Note: the PDK is modified. The flow below ran on IHP SG13G2 with a modified .lib file, in which the cells' delays, pin capacitances and power were randomly rescaled. The results are therefore not those of the original IHP SG13G2. The other PDK files (.lef, .gds, wire RC) are unchanged.

===== config.mk =====
export PLATFORM = ihp-sg13g2
export DESIGN_NAME = hazard_control
export DESIGN_NICKNAME = d
export VERILOG_FILES = /design/src/rtl/pipeline_pkg.sv /design/src/rtl/hazard_detect.sv /design/src/rtl/hazard_control.sv
export SDC_FILE = /design/constraint.sdc
export NUM_CORES = 1
export LEC_CHECK = 0
export BUFFER_PORTS_ARGS = -buffer_cell sg13g2_buf_2
export CAP_MARGIN = 25
export CORE_AREA = 25 25 126 129
export CTS_CLUSTER_DIAMETER = 100
export CTS_CLUSTER_SIZE = 4
export DETAILED_ROUTE_END_ITERATION = 10
export DIE_AREA = 0 0 151 154
export LIB_FILES = /design/modified/sg13g2_stdcell_typ_1p20V_25C.lib
export PLACE_DENSITY = 0.68
export SETUP_SLACK_MARGIN = 0.05
export SLEW_MARGIN = 30
export SYNTH_ARGS = -nofsm -noshare
export SYNTH_HDL_FRONTEND = slang
export SYNTH_SLANG_ARGS = --single-unit

===== constraint.sdc =====
create_clock -name clock -period 2.1 [get_ports clock]
set_clock_uncertainty 0.05 [all_clocks]
set_input_delay 0.105 -clock clock [delete_from_list [all_inputs] [get_ports clock]]
set_output_delay 0.105 -clock clock [all_outputs]
set_load 0.005 [all_outputs]

===== src/rtl/pipeline_pkg.sv =====
// Shared pipeline definitions: opcode constants, hazard FSM encoding and
// register-file constants used by the hazard and forwarding logic.
package pipeline_pkg;

    localparam logic [6:0] OP_LOAD   = 7'b000_0011;
    localparam logic [6:0] OP_STORE  = 7'b010_0011;
    localparam logic [6:0] OP_OP     = 7'b011_0011;
    localparam logic [6:0] OP_OP_IMM = 7'b001_0011;
    localparam logic [6:0] OP_BRANCH = 7'b110_0011;
    localparam logic [6:0] OP_JAL    = 7'b110_1111;
    localparam logic [6:0] OP_JALR   = 7'b110_0111;
    // Multi-cycle multiply lives in its own opcode slot so execute can see it
    // without decoding funct fields.
    localparam logic [6:0] OP_MUL    = 7'b000_1011;

    localparam logic [4:0] REG_ZERO  = 5'd0;

    typedef enum logic [1:0] {
        IDLE        = 2'd0,
        MUL_BUSY    = 2'd1,
        DC_WAIT     = 2'd2,
        DC_WAIT_MUL = 2'd3
    } hc_state_e;

    // True in the states that are waiting for a data-cache line to return.
    function automatic logic in_dc_wait(input hc_state_e st);
        return (st == DC_WAIT) || (st == DC_WAIT_MUL);
    endfunction

endpackage


===== src/rtl/hazard_detect.sv =====
// Load-use hazard compare between the load in execute and the instruction
// in decode. Purely combinational so the forwarding unit can share it.
module hazard_detect
    import pipeline_pkg::*;
(
    input  logic [4:0] d_src_reg_1,
    input  logic [4:0] d_src_reg_2,
    input  logic       d_uses_src_2,
    input  logic [4:0] x_dst_reg,
    input  logic       x_mem_read,
    output logic       load_use
);

    logic src_1_match_s;
    logic src_2_match_s;

    assign src_1_match_s = (x_dst_reg == d_src_reg_1);
    assign src_2_match_s = d_uses_src_2 & (x_dst_reg == d_src_reg_2);

    // x0 is hardwired, so a load targeting it never creates a dependency.
    assign load_use = x_mem_read & (x_dst_reg != REG_ZERO) & (src_1_match_s | src_2_match_s);

endmodule


===== src/rtl/hazard_control.sv =====
// Pipeline stall/flush controller: combines load-use, multiply occupancy,
// cache misses and taken branches into per-stage stall and flush controls.
module hazard_control
    import pipeline_pkg::*;
#(
    parameter int MUL_LATENCY = 5,
    parameter int CNT_W       = 4
) (
    input  logic        clock,
    input  logic        reset,
    input  logic [4:0]  d_src_reg_1,
    input  logic [4:0]  d_src_reg_2,
    input  logic        d_uses_src_2,
    input  logic [4:0]  x_dst_reg,
    input  logic        x_mem_read,
    input  logic [6:0]  x_opcode,
    input  logic        x_branch_taken,
    input  logic        ic_miss,
    input  logic        ic_ready,
    input  logic        dc_miss,
    input  logic        dc_ready,
    output logic        f_stall,
    output logic        d_stall,
    output logic        d_flush,
    output logic        f_flush,
    output logic        x_stall,
    output logic        m_stall,
    output logic [31:0] stall_cycles
);

    // A MUL holds execute for MUL_LATENCY-1 cycles: the trigger cycle plus
    // MUL_LOAD+1 counted cycles, releasing when the counter reads zero.
    localparam logic             MUL_STALLS = (MUL_LATENCY > 1) ? 1'b1 : 1'b0;
    localparam logic [CNT_W-1:0] MUL_LOAD   = (MUL_LATENCY > 1) ? CNT_W'(MUL_LATENCY - 2)
                                                                : {CNT_W{1'b0}};

    hc_state_e        state_r;
    logic [CNT_W-1:0] cnt_r;
    logic [31:0]      stall_cycles_r;

    logic dc_hold_s;
    logic mul_hold_s;
    logic load_use_s;
    logic x_stall_s;
    logic d_stall_s;
    logic f_stall_s;
    logic flush_s;

    hazard_detect u_hazard_detect (
        .d_src_reg_1  (d_src_reg_1),
        .d_src_reg_2  (d_src_reg_2),
        .d_uses_src_2 (d_uses_src_2),
        .x_dst_reg    (x_dst_reg),
        .x_mem_read   (x_mem_read),
        .load_use     (load_use_s)
    );

    // Memory-stage hold and multiply occupancy hold from FSM state plus inputs.
    always_comb begin
        dc_hold_s  = in_dc_wait(state_r) ? ~dc_ready : dc_miss;
        mul_hold_s = 1'b0;
        case (state_r)
            IDLE: begin
                if (!dc_miss && (x_opcode == OP_MUL) && MUL_STALLS) begin
                    mul_hold_s = 1'b1;
                end else begin
                    mul_hold_s = 1'b0;
                end
            end
            MUL_BUSY: begin
                if (!dc_miss) begin
                    mul_hold_s = (cnt_r != {CNT_W{1'b0}});
                end else begin
                    mul_hold_s = 1'b0;
                end
            end
            // The MUL is still parked in execute; the dc_ready cycle must keep
            // it there so it resumes counting from where it was frozen.
            DC_WAIT_MUL: mul_hold_s = 1'b1;
            DC_WAIT:     mul_hold_s = 1'b0;
            default:     mul_hold_s = 1'b0;
        endcase
    end

    // Stage controls; a flush is withheld while execute is held because it
    // would override the hold and destroy the held instruction.
    always_comb begin
        x_stall_s = dc_hold_s | mul_hold_s;
        d_stall_s = x_stall_s | load_use_s;
        f_stall_s = d_stall_s | (ic_miss & ~ic_ready);
        flush_s   = x_branch_taken & ~x_stall_s;
        if (reset) begin
            m_stall = 1'b0;
            x_stall = 1'b0;
            d_stall = 1'b0;
            f_stall = 1'b0;
            d_flush = 1'b0;
            f_flush = 1'b0;
        end else begin
            m_stall = dc_hold_s;
            x_stall = x_stall_s;
            d_stall = d_stall_s;
            f_stall = f_stall_s;
            d_flush = flush_s;
            f_flush = flush_s;
        end
    end

    // FSM, multiply down-counter and saturating fetch-stall counter.
    always_ff @(posedge clock) begin
        if (reset) begin
            state_r        <= IDLE;
            cnt_r          <= {CNT_W{1'b0}};
            stall_cycles_r <= 32'd0;
        end else begin
            if (f_stall_s && (stall_cycles_r != 32'hFFFF_FFFF)) begin
                stall_cycles_r <= stall_cycles_r + 32'd1;
            end else begin
                stall_cycles_r <= stall_cycles_r;
            end
            case (state_r)
                IDLE: begin
                    if (dc_miss) begin
                        state_r <= DC_WAIT;
                    end else if (mul_hold_s) begin
                        state_r <= MUL_BUSY;
                        cnt_r   <= MUL_LOAD;
                    end else begin
                        state_r <= IDLE;
                    end
                end
                MUL_BUSY: begin
                    if (dc_miss) begin
                        state_r <= DC_WAIT_MUL;
                    end else if (cnt_r == {CNT_W{1'b0}}) begin
                        state_r <= IDLE;
                    end else begin
                        cnt_r <= cnt_r - {{(CNT_W-1){1'b0}}, 1'b1};
                    end
                end
                DC_WAIT: begin
                    if (dc_ready) begin
                        state_r <= IDLE;
                    end else begin
                        state_r <= DC_WAIT;
                    end
                end
                DC_WAIT_MUL: begin
                    if (dc_ready) begin
                        state_r <= MUL_BUSY;
                    end else begin
                        state_r <= DC_WAIT_MUL;
                    end
                end
                default: begin
                    state_r <= IDLE;
                    cnt_r   <= {CNT_W{1'b0}};
                end
            endcase
        end
    end

    assign stall_cycles = stall_cycles_r;

endmodule


===== ihp-sg13g2_excerpts/config.mk =====
# Excerpt of ihp-sg13g2/config.mk
# The design's config.mk overrides what is set with ?=.
export DONT_USE_CELLS += \
sg13g2_lgcp_1 \
sg13g2_sighold \
sg13g2_slgcp_1 \
sg13g2_dfrbp_2
export CORE_MARGIN ?= 17.5
export PLACE_DENSITY ?= 0.65
export MIN_ROUTING_LAYER    ?= Metal2
export MAX_ROUTING_LAYER    ?= Metal5

===== ihp-sg13g2_excerpts/tech.lef =====
# Excerpt of ihp-sg13g2/lef/sg13g2_tech.lef
LAYER Metal2
  TYPE ROUTING ;
  DIRECTION VERTICAL ;
  PITCH 0.48 ;
  WIDTH 0.20 ;
END Metal2
LAYER Metal3
  TYPE ROUTING ;
  DIRECTION HORIZONTAL ;
  PITCH 0.42 ;
  WIDTH 0.20 ;
END Metal3
LAYER Metal4
  TYPE ROUTING ;
  DIRECTION VERTICAL ;
  PITCH 0.48 ;
  WIDTH 0.20 ;
END Metal4
LAYER Metal5
  TYPE ROUTING ;
  DIRECTION HORIZONTAL ;
  PITCH 0.42 ;
  WIDTH 0.20 ;
END Metal5
# Excerpt of ihp-sg13g2/lef/sg13g2_stdcell.lef
SITE CoreSite
  CLASS CORE ;
  SIZE 0.48 BY 3.78 ;
END CoreSite

===== ihp-sg13g2_excerpts/setRC.tcl =====
# Excerpt of ihp-sg13g2/setRC.tcl
# kohm/um and pF/um, for estimates until the routed wires are extracted.
set_layer_rc -layer Metal2 -resistance 2.53519E-03 -capacitance 1.69121E-04
set_layer_rc -layer Metal3 -resistance 1.54329E-03 -capacitance 1.82832E-04
set_layer_rc -layer Metal4 -resistance 6.31424E-04 -capacitance 1.66454E-04
set_layer_rc -layer Metal5 -resistance 6.84051E-04 -capacitance 8.57431E-05
set_wire_rc -signal -resistance 2.07259E-03 -capacitance 1.73072E-04
set_wire_rc -clock -resistance 2.48603E-03 -capacitance 1.44812E-04

===== ihp-sg13g2_excerpts/modified/cells.lib =====
/* modified .lib: these are not the original PDK's values */
/* An excerpt, not the whole library; the values are the modified ones that the flow read. Cells:
   for some kinds of gate, the type with the most total area after synthesis (run 1). It also covers
   part of the worst setup path after layout (run 1). Some of that path's arcs have their delay
   table, with only the index points near the path's slews and loads. Where several tables fit an
   arc's edges, the slowest sets its delay; tables that set no delay on this path are left out.
   Further tables are examples, with their first few index points only. Everything else is left out.
   */
/* /design/modified/sg13g2_stdcell_typ_1p20V_25C.lib (modified) */
library (sg13g2_stdcell_typ_1p20V_25C) {
  delay_model : table_lookup;
  capacitive_load_unit (1,pf);
  leakage_power_unit : "1pW";
  time_unit : "1ns";
  voltage_unit : "1V";
  nom_voltage : 1.2;
  power_lut_template (POWER_7x7ds1) {
    variable_1 : input_transition_time;
    variable_2 : total_output_net_capacitance;
  }
  lu_table_template (TIMING_DELAY_7x7ds1) {
    variable_1 : input_net_transition;
    variable_2 : total_output_net_capacitance;
  }
  power_lut_template (passive_POWER_7x1ds1) {
    variable_1 : input_transition_time;
  }
  cell (sg13g2_a21o_1) {
    area : 12.7008;
    cell_leakage_power : 129.803;
    pin (X) {
      direction : "output";
      function : "((A1*A2)+B1)";
      timing () {
        related_pin : "A1";
        timing_sense : positive_unate;
        timing_type : combinational;
        cell_rise (TIMING_DELAY_7x7ds1) {
          index_1 ("0.0186, 0.0966");
          index_2 ("0.001, 0.0234, 0.039");
          values ( \
            "0.0767303, 0.143887, 0.185699", \
            "0.110811, 0.178086, 0.219878" \
          );
        }
      }
      internal_power () {
        related_pin : "B1";
        rise_power (POWER_7x7ds1) {
          index_1 ("0.0186, 0.0966");
          index_2 ("0.001, 0.0234, 0.039");
          values ( \
            "0.00761509, 0.00812212, 0.00812387", \
            "0.00718129, 0.0076116, 0.00777499" \
          );
        }
      }
    }
    pin (A1) {
      direction : "input";
      capacitance : 0.00383179;
      rise_capacitance : 0.00382107;
      fall_capacitance : 0.00384252;
    }
    pin (A2) {
      direction : "input";
      capacitance : 0.00395835;
      rise_capacitance : 0.00402046;
      fall_capacitance : 0.00389622;
    }
    pin (B1) {
      direction : "input";
      capacitance : 0.0037106;
      rise_capacitance : 0.0038013;
      fall_capacitance : 0.00361991;
    }
  }
  cell (sg13g2_and2_1) {
    area : 9.072;
    cell_leakage_power : 99.0792;
    pin (X) {
      direction : "output";
      function : "(A*B)";
      timing () {
        related_pin : "A";
        timing_sense : positive_unate;
        timing_type : combinational;
        cell_rise (TIMING_DELAY_7x7ds1) {
          index_1 ("0.0186, 0.0966, 0.174");
          index_2 ("0.001, 0.0234, 0.039");
          values ( \
            "0.0609937, 0.124275, 0.164482", \
            "0.0906082, 0.154785, 0.194922", \
            "0.110042, 0.174979, 0.215324" \
          );
        }
      }
    }
    pin (A) {
      direction : "input";
      capacitance : 0.00310192;
      rise_capacitance : 0.00310413;
      fall_capacitance : 0.0030997;
    }
    pin (B) {
      direction : "input";
      capacitance : 0.00309407;
      rise_capacitance : 0.00315919;
      fall_capacitance : 0.00302894;
    }
  }
  cell (sg13g2_buf_1) {
    area : 7.2576;
    cell_leakage_power : 69.4997;
    pin (X) {
      direction : "output";
      function : "A";
      timing () {
        related_pin : "A";
        timing_sense : positive_unate;
        timing_type : combinational;
        cell_rise (TIMING_DELAY_7x7ds1) {
          index_1 ("0.0186, 0.0966");
          index_2 ("0.001, 0.0234");
          values ( \
            "0.052683, 0.122234", \
            "0.0879528, 0.158182" \
          );
        }
      }
    }
    pin (A) {
      direction : "input";
      capacitance : 0.00269343;
      rise_capacitance : 0.00272835;
      fall_capacitance : 0.00265852;
    }
  }
  cell (sg13g2_dfrbpq_1) {
    area : 48.9888;
    cell_leakage_power : 500.306;
    pin (Q) {
      direction : "output";
      function : "IQ";
      timing () {
        related_pin : "CLK";
        timing_sense : non_unate;
        timing_type : rising_edge;
        cell_fall (TIMING_DELAY_7x7ds1) {
          index_1 ("0.0186, 0.0966");
          index_2 ("0.0234, 0.039");
          values ( \
            "0.225847, 0.263229", \
            "0.266601, 0.304131" \
          );
        }
      }
    }
    pin (CLK) {
      direction : "input";
      capacitance : 0.00299125;
      rise_capacitance : 0.0032069;
      fall_capacitance : 0.00273967;
      internal_power () {
        rise_power (passive_POWER_7x1ds1) {
          index_1 ("0.0186, 0.0966, 0.174");
          values ( \
            "0.0150236, 0.0144983, 0.0145342" \
          );
        }
      }
    }
    pin (D) {
      direction : "input";
      capacitance : 0.00153319;
      rise_capacitance : 0.00152229;
      fall_capacitance : 0.0015441;
    }
    pin (RESET_B) {
      direction : "input";
      capacitance : 0.00549359;
      rise_capacitance : 0.00550432;
      fall_capacitance : 0.00548465;
    }
    ff (IQ,IQN) {
      clear : "RESET_B'";
      clocked_on : "CLK";
      next_state : "D";
    }
  }
  cell (sg13g2_inv_1) {
    area : 5.4432;
    cell_leakage_power : 42.8422;
    pin (Y) {
      direction : "output";
      function : "!(A)";
      timing () {
        related_pin : "A";
        timing_sense : negative_unate;
        timing_type : combinational;
        cell_rise (TIMING_DELAY_7x7ds1) {
          index_1 ("0.0186, 0.0966, 0.174");
          index_2 ("0.001, 0.0234");
          values ( \
            "0.0150122, 0.0619747", \
            "0.0290784, 0.0929867", \
            "0.0361053, 0.117552" \
          );
        }
      }
    }
    pin (A) {
      direction : "input";
      capacitance : 0.00335492;
      rise_capacitance : 0.00341546;
      fall_capacitance : 0.00329438;
    }
  }
  cell (sg13g2_mux2_1) {
    area : 18.144;
    cell_leakage_power : 258.656;
    pin (X) {
      direction : "output";
      function : "(!S*A0)+(S*A1)";
      timing () {
        related_pin : "S";
        timing_sense : negative_unate;
        timing_type : combinational;
        when : "(A0 * !A1)";
        cell_rise (TIMING_DELAY_7x7ds1) {
          index_1 ("0.174, 0.3294, 0.6408");
          index_2 ("0.001, 0.0234");
          values ( \
            "0.166182, 0.234115", \
            "0.194989, 0.262985", \
            "0.234824, 0.303053" \
          );
        }
      }
    }
    pin (A0) {
      direction : "input";
      capacitance : 0.00336447;
      rise_capacitance : 0.00341584;
      fall_capacitance : 0.00331308;
    }
    pin (A1) {
      direction : "input";
      capacitance : 0.00349038;
      rise_capacitance : 0.00354155;
      fall_capacitance : 0.00343921;
    }
    pin (S) {
      direction : "input";
      capacitance : 0.00611088;
      rise_capacitance : 0.00616687;
      fall_capacitance : 0.00605488;
    }
  }
  cell (sg13g2_nand3_1) {
    area : 9.072;
    cell_leakage_power : 61.9012;
    pin (Y) {
      direction : "output";
      function : "!(A*B*C)";
      internal_power () {
        related_pin : "C";
        rise_power (POWER_7x7ds1) {
          index_1 ("0.0186, 0.0966");
          index_2 ("0.001, 0.0234");
          values ( \
            "0.00339942, 0.00341665", \
            "0.00309254, 0.00326243" \
          );
        }
      }
    }
    pin (A) {
      direction : "input";
      capacitance : 0.00383009;
      rise_capacitance : 0.00387793;
      fall_capacitance : 0.00378225;
    }
    pin (B) {
      direction : "input";
      capacitance : 0.00400262;
      rise_capacitance : 0.00414283;
      fall_capacitance : 0.00386241;
    }
    pin (C) {
      direction : "input";
      capacitance : 0.0039623;
      rise_capacitance : 0.00412333;
      fall_capacitance : 0.00380126;
    }
  }
  cell (sg13g2_nand4_1) {
    area : 10.8864;
    pin (Y) {
      direction : "output";
      function : "!(A*B*C*D)";
      timing () {
        related_pin : "B";
        timing_sense : negative_unate;
        timing_type : combinational;
        cell_fall (TIMING_DELAY_7x7ds1) {
          index_1 ("0.0186, 0.0966");
          index_2 ("0.001, 0.0234");
          values ( \
            "0.0954391, 0.333925", \
            "0.13012, 0.376842" \
          );
        }
      }
    }
    pin (A) {
      direction : "input";
      capacitance : 0.00381847;
      rise_capacitance : 0.00386029;
      fall_capacitance : 0.00377664;
    }
    pin (B) {
      direction : "input";
      capacitance : 0.00400375;
      rise_capacitance : 0.00413228;
      fall_capacitance : 0.00387521;
    }
    pin (C) {
      direction : "input";
      capacitance : 0.00402866;
      rise_capacitance : 0.0041741;
      fall_capacitance : 0.00388323;
    }
    pin (D) {
      direction : "input";
      capacitance : 0.00398912;
      rise_capacitance : 0.00415129;
      fall_capacitance : 0.00382697;
    }
  }
  cell (sg13g2_nor2_1) {
    area : 7.2576;
    cell_leakage_power : 48.0956;
    pin (Y) {
      direction : "output";
      function : "!(A+B)";
    }
    pin (A) {
      direction : "input";
      capacitance : 0.00304068;
      rise_capacitance : 0.00301218;
      fall_capacitance : 0.00306918;
    }
    pin (B) {
      direction : "input";
      capacitance : 0.00291906;
      rise_capacitance : 0.00299277;
      fall_capacitance : 0.00284534;
    }
  }
  cell (sg13g2_nor4_1) {
    area : 10.8864;
    pin (Y) {
      direction : "output";
      function : "!(A+B+C+D)";
      timing () {
        related_pin : "C";
        timing_sense : negative_unate;
        timing_type : combinational;
        cell_fall (TIMING_DELAY_7x7ds1) {
          index_1 ("0.0966, 0.174, 0.3294");
          index_2 ("0.001, 0.0234");
          values ( \
            "0.0591846, 0.127837", \
            "0.0762581, 0.164032", \
            "0.0988753, 0.218884" \
          );
        }
      }
    }
    pin (A) {
      direction : "input";
      capacitance : 0.00298675;
      rise_capacitance : 0.0029524;
      fall_capacitance : 0.00302109;
    }
    pin (B) {
      direction : "input";
      capacitance : 0.003003;
      rise_capacitance : 0.00299387;
      fall_capacitance : 0.00301212;
    }
    pin (C) {
      direction : "input";
      capacitance : 0.00297233;
      rise_capacitance : 0.00298617;
      fall_capacitance : 0.00295848;
    }
    pin (D) {
      direction : "input";
      capacitance : 0.00283259;
      rise_capacitance : 0.00292446;
      fall_capacitance : 0.00274073;
    }
  }
  cell (sg13g2_o21ai_1) {
    area : 9.072;
    cell_leakage_power : 73.4512;
    pin (Y) {
      direction : "output";
      function : "!((A1+A2)*B1)";
      timing () {
        related_pin : "B1";
        timing_sense : negative_unate;
        timing_type : combinational;
        when : "(!A1 * A2)";
        cell_rise (TIMING_DELAY_7x7ds1) {
          index_1 ("0.0186, 0.0966, 0.174");
          index_2 ("0.0234, 0.039, 0.0648");
          values ( \
            "0.0903608, 0.135851, 0.210981", \
            "0.128113, 0.174592, 0.249891", \
            "0.159602, 0.209888, 0.286883" \
          );
        }
      }
    }
    pin (A1) {
      direction : "input";
      capacitance : 0.00472017;
      rise_capacitance : 0.00484985;
      fall_capacitance : 0.00459049;
    }
    pin (A2) {
      direction : "input";
      capacitance : 0.00467684;
      rise_capacitance : 0.00493856;
      fall_capacitance : 0.00441512;
    }
    pin (B1) {
      direction : "input";
      capacitance : 0.00449348;
      rise_capacitance : 0.00461947;
      fall_capacitance : 0.0043675;
    }
  }
  cell (sg13g2_or4_1) {
    area : 14.5152;
    cell_leakage_power : 65.7778;
    pin (X) {
      direction : "output";
      function : "(A+B+C+D)";
      timing () {
        related_pin : "A";
        timing_sense : positive_unate;
        timing_type : combinational;
        cell_fall (TIMING_DELAY_7x7ds1) {
          index_1 ("0.0966, 0.174");
          index_2 ("0.001, 0.0234");
          values ( \
            "0.280513, 0.395282", \
            "0.305447, 0.421042" \
          );
        }
      }
    }
    pin (A) {
      direction : "input";
      capacitance : 0.00292427;
      rise_capacitance : 0.00293915;
      fall_capacitance : 0.00290939;
    }
    pin (B) {
      direction : "input";
      capacitance : 0.00282178;
      rise_capacitance : 0.00286144;
      fall_capacitance : 0.00278213;
    }
    pin (C) {
      direction : "input";
      capacitance : 0.00278476;
      rise_capacitance : 0.00284237;
      fall_capacitance : 0.00272716;
    }
    pin (D) {
      direction : "input";
      capacitance : 0.00269199;
      rise_capacitance : 0.00280982;
      fall_capacitance : 0.00257415;
    }
  }
  cell (sg13g2_tiehi) {
    area : 7.2576;
    cell_leakage_power : 42.3883;
    pin (L_HI) {
      direction : "output";
      function : "1";
    }
  }
  cell (sg13g2_xor2_1) {
    area : 14.5152;
    cell_leakage_power : 199.602;
    pin (X) {
      direction : "output";
      function : "(A^B)";
      timing () {
        related_pin : "A";
        timing_sense : non_unate;
        timing_type : combinational;
        cell_rise (TIMING_DELAY_7x7ds1) {
          index_1 ("0.0186, 0.0966");
          index_2 ("0.001, 0.0234");
          values ( \
            "0.0822167, 0.266934", \
            "0.122275, 0.313274" \
          );
        }
      }
    }
    pin (A) {
      direction : "input";
      capacitance : 0.00654961;
      rise_capacitance : 0.00662756;
      fall_capacitance : 0.00647164;
    }
    pin (B) {
      direction : "input";
      capacitance : 0.0058546;
      rise_capacitance : 0.00594712;
      fall_capacitance : 0.00576207;
    }
  }
}

The following results are with the modified .lib, not the original.
=== Cells and area after synthesis (run 1), for the excerpt's cell types ===
{| class="wikitable"
|+ Instances and area
! library cell !! number !! area (um2)
|-
| dfrbpq_1 || 38 || 1861.6
|-
| nand3_1 || 34 || 308.4
|-
| a21o_1 || 22 || 279.4
|-
| nor2_1 || 25 || 181.4
|-
| inv_1 || 28 || 152.4
|-
| nand4_1 || 12 || 130.6
|-
| xor2_1 || 9 || 130.6
|-
| mux2_1 || 7 || 127.0
|-
| buf_1 || 12 || 87.1
|-
| nor4_1 || 8 || 87.1
|-
| and2_1 || 8 || 72.6
|-
| o21ai_1 || 5 || 45.4
|-
| or4_1 || 3 || 43.5
|-
| tiehi || 1 || 7.3
|-
| types not in the excerpt (18) || 97 || 974.3
|-
| all cells || 309 || 4488.8
|}

=== Slew, load and delay along the final worst setup path (run 1) ===
With extracted wires. A load is pins plus wire; the timer also models wire resistance, so a delay can differ from the table's value at that load.

* Kind: register -> register
* Launch clock arrival: 0.2515 ns

{| class="wikitable"
|+ Arcs
! library cell !! timing arc !! edge in and out !! input wire delay (ns) !! input slew (ns) !! fanout !! load capacitance (pF) !! cell delay (ns) !! arrival at the output (ns)
|-
| dfrbpq_1 || CLK to Q || rise to fall || 0.0000 || 0.0469 || 6 || 0.0289 || 0.2534 || 0.5049
|-
| or4_1 || A to X || fall to fall || 0.0005 || 0.1016 || 3 || 0.0111 || 0.3339 || 0.8394
|-
| nor4_1 || C to Y || fall to rise || 0.0000 || 0.0879 || 2 || 0.0082 || 0.2053 || 1.0447
|-
| nor4_1 || C to Y || rise to fall || 0.0000 || 0.2082 || 1 || 0.0062 || 0.1031 || 1.1479
|-
| o21ai_1 || B1 to Y || fall to rise || 0.0000 || 0.0670 || 6 || 0.0285 || 0.1286 || 1.2765
|-
| buf_4 || A to X || rise to rise || 0.0005 || 0.2652 || 8 || 0.0354 || 0.2101 || 1.4872
|-
| buf_1 || A to X || rise to rise || 0.0004 || 0.0627 || 1 || 0.0060 || 0.0883 || 1.5758
|-
| nand4_1 || B to Y || rise to fall || 0.0000 || 0.0371 || 1 || 0.0082 || 0.1810 || 1.7568
|-
| mux2_1 || S to X || fall to rise || 0.0001 || 0.1768 || 1 || 0.0040 || 0.1757 || 1.9326
|}

* Arrival: 1.9326 ns
* Required time: 2.1784 ns
* Slack: 0.2458 ns

The following results are with the modified .lib, not the original.
==> results of run 1 <==
[power groups by stage]
stage                     registers [mW]  clock network, mW  logic [mW]
after global placement              1.36                  0       0.123
after CTS                           1.34              0.342       0.125
final                               1.34              0.330       0.130
after detailed placement            1.36                  0       0.125
after floorplan                     1.36                  0      0.0752
after global routing                1.34              0.373       0.145
[layer usage]
layer / wire length (µm) / global-route usage [%] / part of all wire, % / vias to the layer above
Metal1: - / - / - / 1347
Metal2: 5040 / 14.3 / 53 / 1041
Metal3: 4080 / 8.59 / 43 / 36
Metal4: 358 / 0.234 / 3.8 / 0
Metal5: 0 / 0 / 0 / -
[worst max path at each step]
stage	cells past startpoint	to	slack [ns]
5_1_grt	7	stall_cycles[5]	0.04
6_report	8	stall_cycles[7]	0.25
3_5_place_dp	6	stall_cycles[26]	0.15
2_1_floorplan	6	stall_cycles[25]	0.27
4_1_cts	6	stall_cycles[26]	0.13
3_3_place_gp	6	stall_cycles[28]	0.18
[registers in the layout, summed over array words and instances (netlist names)]
| name | cells |
|---|---|
| cnt_r | 4 |
| stall_cycles | 32 |
| state_r | 2 |
[stage by stage]
| stage | instance area, µm² | setup slack, ns |
|---|---|---|
| final | 5660 | 0.246 |
| after global placement | 5450 | 0.184 |
| after CTS | 5600 | 0.133 |
| after floorplan | 4760 | 0.271 |
| after global routing | 5660 | 0.0388 |
| after detailed placement | 5450 | 0.149 |
[cells by family after synthesis]
family | share of synthesized area, %
compound gates | 14.2
xor+xnor | 3.23
buf+inv | 6.39
flops | 41.5
mux | 2.83
other cells | 0.162
simple gates | 31.7
[final cells by class]
cell class              count  area (µm²)  area share [%]
clock buffers              11         149            2.63
inverters                  28         152            2.69
multi-input cells         226        2330            41.3
flip-flops and latches     38        1860            32.9
tie cells                  38         276            4.88
repair buffers            102         884            15.6
[worst register-to-register path: stages, from the launching register on]
cell      delay [ns]
dfrbpq_1        0.25
or4_1           0.33
nor4_1          0.21
nor4_1          0.10
o21ai_1         0.13
buf_4           0.21
buf_1           0.09
nand4_1         0.18
mux2_1          0.18
[placed cells by master (no fill, tap or decap), types with 18 or more instances in the layout]
cell      netlist  final
a21o_1         22     22
buf_1          12     29
dfrbpq_1       38     38
nor3_1         18     18
tiehi           1     38
nand3_1        34     34
buf_2           2     73
a21oi_1        29     29
nor2_1         25     25
inv_1          28     28
[timing repair]
item,CTS,global route
setup endpoints to repair,0,9
resized for setup,0,3
setup buffers,0,6
==> qor.yml, run 1 <==
sta:
  maxSlewViolCount: 0
  tightest_slew_ns: 0.328
  period_share_pct: 88.3
  holdWs_ns: 0.0434
  setup_violations: 0
  rsz0062_at_grt: "true"
  tns_ns: 0
  finalHoldViolCount: 0
  fmaxAchievable_mhz: 539
  max_slew_margin_pct: 86.9
  period_minus_slack_ns: 1.85
  drv_fanout: 0
cts:
  cts_tree: "built"
  clk_pin_slew_ns: 0.05
  cts.path.max_buffers: 2
  clockRootBuffer: "buf_4"
  clock_latency_ns: 0.25
  numCtsBuffers: 9
  numClockSinks: 38
  htree_levels: 3
  holdBufCountCts: 0
logic_synthesis:
  yosysWarnings: 1
  yosys.cell_count.top_type: "dfrbpq_1"
  avgSynthCellArea_um2: 14.5
  syn_area_um2: 4490
  synth.distinct_cells: 32
  synth-seq-cells: 38
  yosysSeqAreaShare_pct: 41.5
  synth_common_cells: "dfrbpq_1 (38), nand3_1 (34), a21oi_1 (29), inv_1 (28), nor2_1 (25)"
  synth_top_area_share_pct: 41.5
  syn_inst: 309
  yosys-top-cells-area: "dfrbpq_1 (41%), nand3_1 (6.9%), a21o_1 (6.2%)"
  synth_area_leader_cell: "dfrbpq_1"
  synth_flop_cell: "dfrbpq_1"
pwr:
  comb_power_share_pct: 7.2
  power_leakage_nw: 228
  power.share.clock_pct: 18.3
  finalPower_mw: 1.80
  power.switching_uw: 254
  intPower_mw: 1.55
  p_per_area_nw_per_um2: 319
  netSwitchingFraction_pct: 14.1
  seqPwrFrac_pct: 74.5
  ir_worst_vdd_mv: 2.93
drt:
  routed_wl_um: 9480
  drc_errors: 0
  via_count: 2424
  drt_iter0_markers: 152
  wire_per_inst_um: 21.4
  final_antenna_net_count: 0
  vias_per_cell: 5.47
  dr.pass1.iters: 4
global_routing:
  grt_pass1_vias: 2398
  grt.total_usage_pct: 5.63
  grt_pass1_wl_um: 14800
  grt.overflow.total: 0
  antenna_found_initial: 0
  grt_max_degree: 9
setup_path:
  rrSetupSlack_ns: 0.25
  cp_max_fo: 8
  cp_slowest_cell: "or4_1"
  cp-start-kind: "flip-flop"
  cp_num_buf_inv: 2
  cp_data_arrival_time_ns: 1.93
  crit_path_end_kind: "flip-flop"
  path_common_cell: "nor4_1"
  crit_path_max_incr_delay_ns: 0.33
  crit_path_start: "state_r[1]"
  cp_top_family: "simple AND/OR/NAND/NOR gates"
  path_class: "flip-flop to flip-flop"
  cp.required_ns: 2.18
  reg2reg_depth: 8
  r2r_end: "stall_cycles[7]"
  crit_chain: "or4_1, nor4_1, nor4_1, o21ai_1, buf_4, buf_1, nand4_1, mux2_1"
  worstReg2RegStart: "state_r[1]"
floorplan:
  start_util_pct: 43.8
  nWellTaps: 0
  design.die.area_um2: 23300
  core-area_um2: 10200
  placement_rows: 27
  die_h_um: 154
  io-pin-count: 69
  die_w_um: 151
worst_hold_path:
  min_path_type: "primary input to flip-flop"
  hold_end: "state_r[1]"
  holdPathStages: 3
  min_from: "dc_ready"
layout:
  diodes: 0
  final_nets: 474
  syn_to_final_growth_pct: 26.0
  layoutNonFillerInstCount: 443
  post-route-util_pct: 55.2
  drive_gt1_share_pct: 19.9
  fillCellCount: 585
placed_design:
  io_buffer_count: 68
  place.gp.congestion: 0.574
  place_hpwl_um: 7850
  dp.cells: 426
run:
  drv_cap: 0
run_status:
  status: "finished, final reports clean"
(Power assumes the default switching activity.)
==> inputs of run 2 (changes only) <==
--- a/config.mk
+++ b/config.mk
@@ -14,5 +14,5 @@
 export DIE_AREA = 0 0 151 154
 export LIB_FILES = /design/modified/sg13g2_stdcell_typ_1p20V_25C.lib
-export PLACE_DENSITY = 0.68
+export PLACE_DENSITY = 0.7
 export SETUP_SLACK_MARGIN = 0.05
 export SLEW_MARGIN = 30
==> constraint.sdc (replaced) <==
create_clock -name clock -period 1.62 [get_ports clock]
set_clock_uncertainty 0.05 [all_clocks]
set_input_delay 0.081 -clock clock [delete_from_list [all_inputs] [get_ports clock]]
set_output_delay 0.081 -clock clock [all_outputs]
set_load 0.01 [all_outputs]
The following results are with the modified .lib, not the original.
==> run 2 against run 1 <==
Effect of this change: the flow now finishes with violations (negative setup slack); fmax up 13%; worst setup slack got worse by 0.27 ns; critical path depth increased by 1; die area did not move; largest power group unchanged; highest routed layer unchanged.
==> qor.yml, run 2 (same netlist as run 1, synthesis figures left out) <==
run_status:
  status: "complete, but fails checks"
  violations: "negative setup slack"
cts:
  cts.path.max_buffers: 2  # unchanged
  numClockSinks: 38  # unchanged
  htree_levels: 3  # unchanged
  clock_latency_ns: 0.26  # about the same
  numCtsBuffers: 9  # unchanged
  cts_tree: "built"
  clk_pin_slew_ns: 0.05  # about the same
  clockRootBuffer: "buf_4"
pwr:
  p_per_area_nw_per_um2: 372  # +17%
  ir_worst_vdd_mv: 2.88  # -1.7%
  finalPower_mw: 2.46  # +37%
  power_leakage_nw: 196  # -14%
layout:
  final_nets: 525  # +11%
  largest_register_ffs: 32  # unchanged
  post-route-util_pct: 64.7  # +9.4 points
  diodes: 0  # unchanged
  drive_gt1_share_pct: 31.5  # +12 points
  layout_commonest_cell: "buf_2"
  syn_to_final_growth_pct: 47.5
  final_cell_mix: "buf_2 (85), buf_1 (58), tiehi (38)"
  fin_area_um2: 6620  # +17%
  fillCellCount: 527  # -9.9%
  layoutNonFillerInstCount: 498  # +12%
floorplan:
  placement_rows: 27  # unchanged
  start_util_pct: 43.8  # unchanged
  io-pin-count: 69  # unchanged
  nWellTaps: 0  # unchanged
  die_w_um: 151  # unchanged
  design.die.area_um2: 23300  # unchanged
  core-area_um2: 10200  # unchanged
  die_h_um: 154  # unchanged
setup_path:
  path_class: "flip-flop to flip-flop"
  cp_max_fo: 8  # unchanged
  cp.required_ns: 1.68  # -0.50 ns
  cp-start-kind: "flip-flop"
  rrSetupSlack_ns: -0.03  # -0.27 ns
  crit_path_start: "stall_cycles[2]"
  cp_data_arrival_time_ns: 1.71  # -0.22 ns
  crit_path_end_kind: "flip-flop"
  r2r_end: "stall_cycles[10]"
  worstReg2RegStart: "stall_cycles[2]"
  reg2reg_depth: 9  # +1
global_routing:
  grt.total_usage_pct: 6.42  # +0.79 points
  grt_pass1_vias: 2743  # +14%
  grt.overflow.total: 0  # unchanged
  antenna_found_initial: 0  # unchanged
  grtUsagemetal3_pct: 10.2  # +1.6 points
  metal4_usage_pct: 0  # -0.23 points
  grt_max_degree: 9  # unchanged
  metal2_usage_pct: 16.1  # +1.8 points
  grt_pass1_wl_um: 17100  # +16%
  busiest_layer: "Metal2"
placed_design:
  dp.cells: 454  # +6.6%
  place_ws_ns: -0.0841  # -0.233 ns
  place_area_um2: 5800  # +6.5%
  place_hpwl_um: 8180  # +4.1%
  io_buffer_count: 68  # unchanged
  place.gp.congestion: 0.563  # -1.9%
worst_hold_path:
  min_from: "dc_ready"
  hold_end: "state_r[1]"
  min_path_type: "primary input to flip-flop"
  holdPathStages: 3  # unchanged
run:
  drv_cap: 0  # unchanged
drt:
  via_count: 2699  # +11%
  vias_per_cell: 5.42  # -0.95%
  drt_iter0_markers: 198  # +30%
  dr.pass1.iters: 4  # unchanged
  routed_wl_um: 10900  # +15%
  wire_per_inst_um: 22.0  # +2.6%
  final_antenna_net_count: 0  # unchanged
  drc_errors: 0  # unchanged
sta:
  setup_violations: 7  # +7
  finalHoldViolCount: 0  # unchanged
  tns_ns: -0.0877  # -0.0877 ns
  rsz0062_at_grt: "true"
  period_minus_slack_ns: 1.65  # -0.206 ns
  drv_fanout: 0  # unchanged
  holdWs_ns: 0.0225  # -0.0209 ns
  fmaxAchievable_mhz: 607  # +13%
  setup_ws_ns: -0.0281  # -0.274 ns
  tightest_slew_ns: 0.259  # -0.0686 ns
  period_share_pct: 102  # +13 points
  maxSlewViolCount: 0  # unchanged
  max_slew_margin_pct: 89.7  # +2.7 points
==> run 2: what timing repair did <==
item / in CTS / in global routing
hold buffers: 1 / 0
pin swaps: 27 / 34
gates resized for setup: 35 / 26
setup buffers: 16 / 14
endpoints found under the setup margin: 32 / 34
hold endpoints to repair: 3 / 0
==> run 2: report_power, final <==
group / switching, mW / internal [mW] / total [mW]
sequential: 0.00314 / 1.73 / 1.74
combinational: 0.124 / 0.126 / 0.251
clock: 0.248 / 0.227 / 0.475
total: 0.375 / 2.09 / 2.46
==> run 2: worst max path at each step <==
stage,to,cells past startpoint
4_1_cts,f_stall,9
6_report,stall_cycles[10],9
2_1_floorplan,stall_cycles[24],6
3_5_place_dp,stall_cycles[17],7
5_1_grt,stall_cycles[11],9
3_3_place_gp,stall_cycles[19],7
==> run 2: layout make-up <==
class	instances	area [µm²]	area share, %
clock buffers	15	178	2.68
inverters	28	154	2.33
tie cells	38	276	4.16
multi-input cells	226	2570	38.8
flip-flops and latches	38	1870	28.3
repair buffers	153	1570	23.8
==> run 2: critical path, cell delays in order (launching register included) <==
cell and delay [ns]:
dfrbpq_2 0.22, nand4_1 0.20, buf_1 0.13, nor4_2 0.16, buf_2 0.13, and4_2 0.25
buf_8 0.14, nor4_2 0.05, a21o_1 0.11, a21oi_1 0.07
==> run 2: per-layer routing <==
| metal | up-vias | wire (µm) | share of wire, % |
|---|---|---|---|
| Metal1 | 1458 | - | - |
| Metal4 | 0 | 301 | 2.8 |
| Metal2 | 1179 | 5850 | 53 |
| Metal5 | - | 0 | 0 |
| Metal3 | 62 | 4780 | 44 |
==> inputs of run 3 (changes only) <==
Settings changed: PLACE_DENSITY 0.7 to 0.8.
The following results are with the modified .lib, not the original.
==> run 3 against run 2 <==
Effect of this change: the flow still finishes with violations (negative setup slack); critical path depth unchanged; combinational power down 7%; clock-buffer cell count increased by 1; register-to-register slack about the same; worst setup slack improved by 0.0049 ns; global-route usage decreased by 0.13 points; first-iteration DRC count up 27%; sequential share of layout area rose by 0.63 points; flip-flop and latch count unchanged; critical path type is now flip-flop to primary output.
==> qor.yml, run 3 (same netlist as run 1, synthesis figures left out) <==
drt:
  drc_errors: 0  # unchanged
  vias_per_cell: 5.50  # +1.4%
  via_count: 2677  # -0.82%
  drt_iter0_markers: 252  # +27%
  dr.pass1.iters: 4  # unchanged
  wire_per_inst_um: 22.8  # +3.9%
  routed_wl_um: 11100  # +1.6%
  final_antenna_net_count: 0  # unchanged
setup_path:
  cp_max_fo: 7  # -1
  cp_slowest_cell: "nor4_2"
  cp_top_family: "simple AND/OR/NAND/NOR gates"
  cp_data_arrival_time_ns: 1.51  # -0.20 ns
  path_class: "flip-flop to primary output"
  crit_path_end_kind: "primary output"
  crit_path_max_incr_delay_ns: 0.24  # about the same
  crit_chain: "nor4_2, nor3_2, nor4_2, o21ai_1, buf_8, buf_16, buf_8, nor2b_2, buf_2"
  cp.required_ns: 1.49  # -0.19 ns
  cp-start-kind: "flip-flop"
  cp_num_buf_inv: 4  # +1
global_routing:
  grt_max_degree: 9  # unchanged
  antenna_found_initial: 0  # unchanged
  grt_pass1_wl_um: 16600  # -2.7%
  grt_pass1_vias: 2646  # -3.5%
  grt.overflow.total: 0  # unchanged
  grt.total_usage_pct: 6.30  # -0.13 points
cts:
  cts.path.max_buffers: 2  # unchanged
  cts_tree: "built"
  numClockSinks: 38  # unchanged
  numCtsBuffers: 9  # unchanged
  clockRootBuffer: "buf_4"
  htree_levels: 3  # unchanged
  clock_latency_ns: 0.26  # about the same
  clk_pin_slew_ns: 0.05  # about the same
sta:
  tightest_slew_ns: 0.277  # +0.0175 ns
  fmaxAchievable_mhz: 609  # +0.30%
  setup_violations: 7  # unchanged
  maxSlewViolCount: 0  # unchanged
  drv_fanout: 0  # unchanged
  setup_ws_ns: -0.0232  # +0.00488 ns
  finalHoldViolCount: 0  # unchanged
  period_minus_slack_ns: 1.64  # -0.00488 ns
  max_slew_margin_pct: 89.0  # -0.70 points
  rsz0062_at_grt: "true"
  period_share_pct: 101  # -0.30 points
layout:
  fillCellCount: 518  # -1.7%
  final_nets: 513  # -2.3%
  drive_gt1_share_pct: 33.1  # +1.5 points
  post-route-util_pct: 63.6  # -1.0 points
  largest_register_ffs: 32  # unchanged
  final_cell_mix: "buf_2 (82), buf_1 (52), tiehi (38)"
  diodes: 0  # unchanged
  layoutNonFillerInstCount: 487  # -2.2%
  layout_commonest_cell: "buf_2"
  syn_to_final_growth_pct: 45.1
pwr:
  ir_worst_vdd_mv: 2.91  # +1.3%
  power.share.clock_pct: 19.6  # +0.3 points
  power.switching_uw: 375  # -0.12%
  comb_power_share_pct: 9.5  # -0.7 points
  seqPwrFrac_pct: 70.8  # +0.2 points
  power_leakage_nw: 201  # +2.8%
  intPower_mw: 2.08  # -0.35%
  netSwitchingFraction_pct: 15.3  # +0.030 points
  p_per_area_nw_per_um2: 377  # +1.3%
floorplan:
  core-area_um2: 10200  # unchanged
  die_h_um: 154  # unchanged
  io-pin-count: 69  # unchanged
  die_w_um: 151  # unchanged
  design.die.area_um2: 23300  # unchanged
  start_util_pct: 43.8  # unchanged
  nWellTaps: 0  # unchanged
  placement_rows: 27  # unchanged
run:
  drv_cap: 0  # unchanged
run_status:
  violations: "negative setup slack"
  status: "complete, but fails checks"
worst_hold_path:
  min_path_type: "primary input to flip-flop"
placed_design:
  place_hpwl_um: 8400  # +2.7%
  place.gp.congestion: 0.580  # +2.9%
  dp.cells: 447  # -1.5%
  io_buffer_count: 68  # unchanged
run 3: changes by cell type in the layout (fill, tap and decap cells not counted), moves of 2 or more:
cell	delta
buf_1	-6
dfrbpq_1	-6
dfrbpq_2	+6
buf_2	-3
buf_16	-2
buf_4	-2
buf_8	+2
nand2b_1	-2
nand2b_2	+2
run 3: worst register-to-register path, stage delays in order, from the launching register on:
cell and delay (ns):
dfrbpq_2 0.22, nand4_1 0.21, buf_2 0.16, or2_2 0.18
nand2b_2 0.17, buf_4 0.11, buf_1 0.08, nor3_2 0.09
nand3_1 0.13, a21oi_1 0.10
run 3: cell type report:
class / instances / area [µm²] / share of cell area (%)
multi-input combinational: 226 / 2580 / 39.6
tie: 38 / 276 / 4.23
timing repair buffer: 141 / 1420 / 21.9
clock buffer: 16 / 185 / 2.84
inverter: 28 / 165 / 2.53
sequential: 38 / 1880 / 28.9
run 3: routing by layer:
| metal | global-route usage [%] | wire, µm | vias up |
|---|---|---|---|
| Metal3 | 10.4 | 5010 | 67 |
| Metal4 | 0 | 333 | 0 |
| Metal2 | 15.2 | 5760 | 1180 |
| Metal5 | 0 | 0 | - |
| Metal1 | - | - | 1430 |
run 3: metrics by stage:
| stage | hold WS [ns] | instance area, µm² | setup slack (ns) | TNS [ns] | power, mW |
|---|---|---|---|---|---|
| finish | 0.0174 | 6520 | -0.0232 | -0.0940 | 2.46 |
| global route | 0.00351 | 6520 | -0.166 | -3.42 | 2.53 |
| CTS | 0.00490 | 6230 | -0.0144 | -0.0506 | 2.45 |
| detailed placement | 0.225 | 5740 | -0.0705 | -0.881 | 1.96 |
| global placement | 0.200 | 5740 | -0.0578 | -0.711 | 1.96 |
| floorplan | 0.170 | 4800 | -0.144 | -3.11 | 1.87 |
run 3: timing repair:
item,in CTS,in global routing
setup buffers,11,13
hold buffers,1,0
pin swaps,25,33
resized for setup,34,34
endpoints found under the hold margin,1,0
endpoints found under the setup margin,31,38
run 3: worst paths after layout:
check                                startpoint               end  slack, ns  cells after the start
worst min-delay path                   dc_ready        state_r[1]       0.02                      3
worst min register to register         cnt_r[3]          cnt_r[3]       0.30                      2
worst max-delay path                   cnt_r[1]           f_stall      -0.02                      9
worst max register to register  stall_cycles[0]  stall_cycles[20]      -0.02                      9
run 3: power groups by stage:
stage / logic [mW] / clock network [mW] / registers [mW]
after floorplan: 0.101 / 0 / 1.77
after global placement: 0.195 / 0 / 1.76
after detailed placement: 0.200 / 0 / 1.76
after CTS: 0.215 / 0.499 / 1.74
after global routing: 0.253 / 0.542 / 1.74
final: 0.234 / 0.482 / 1.74
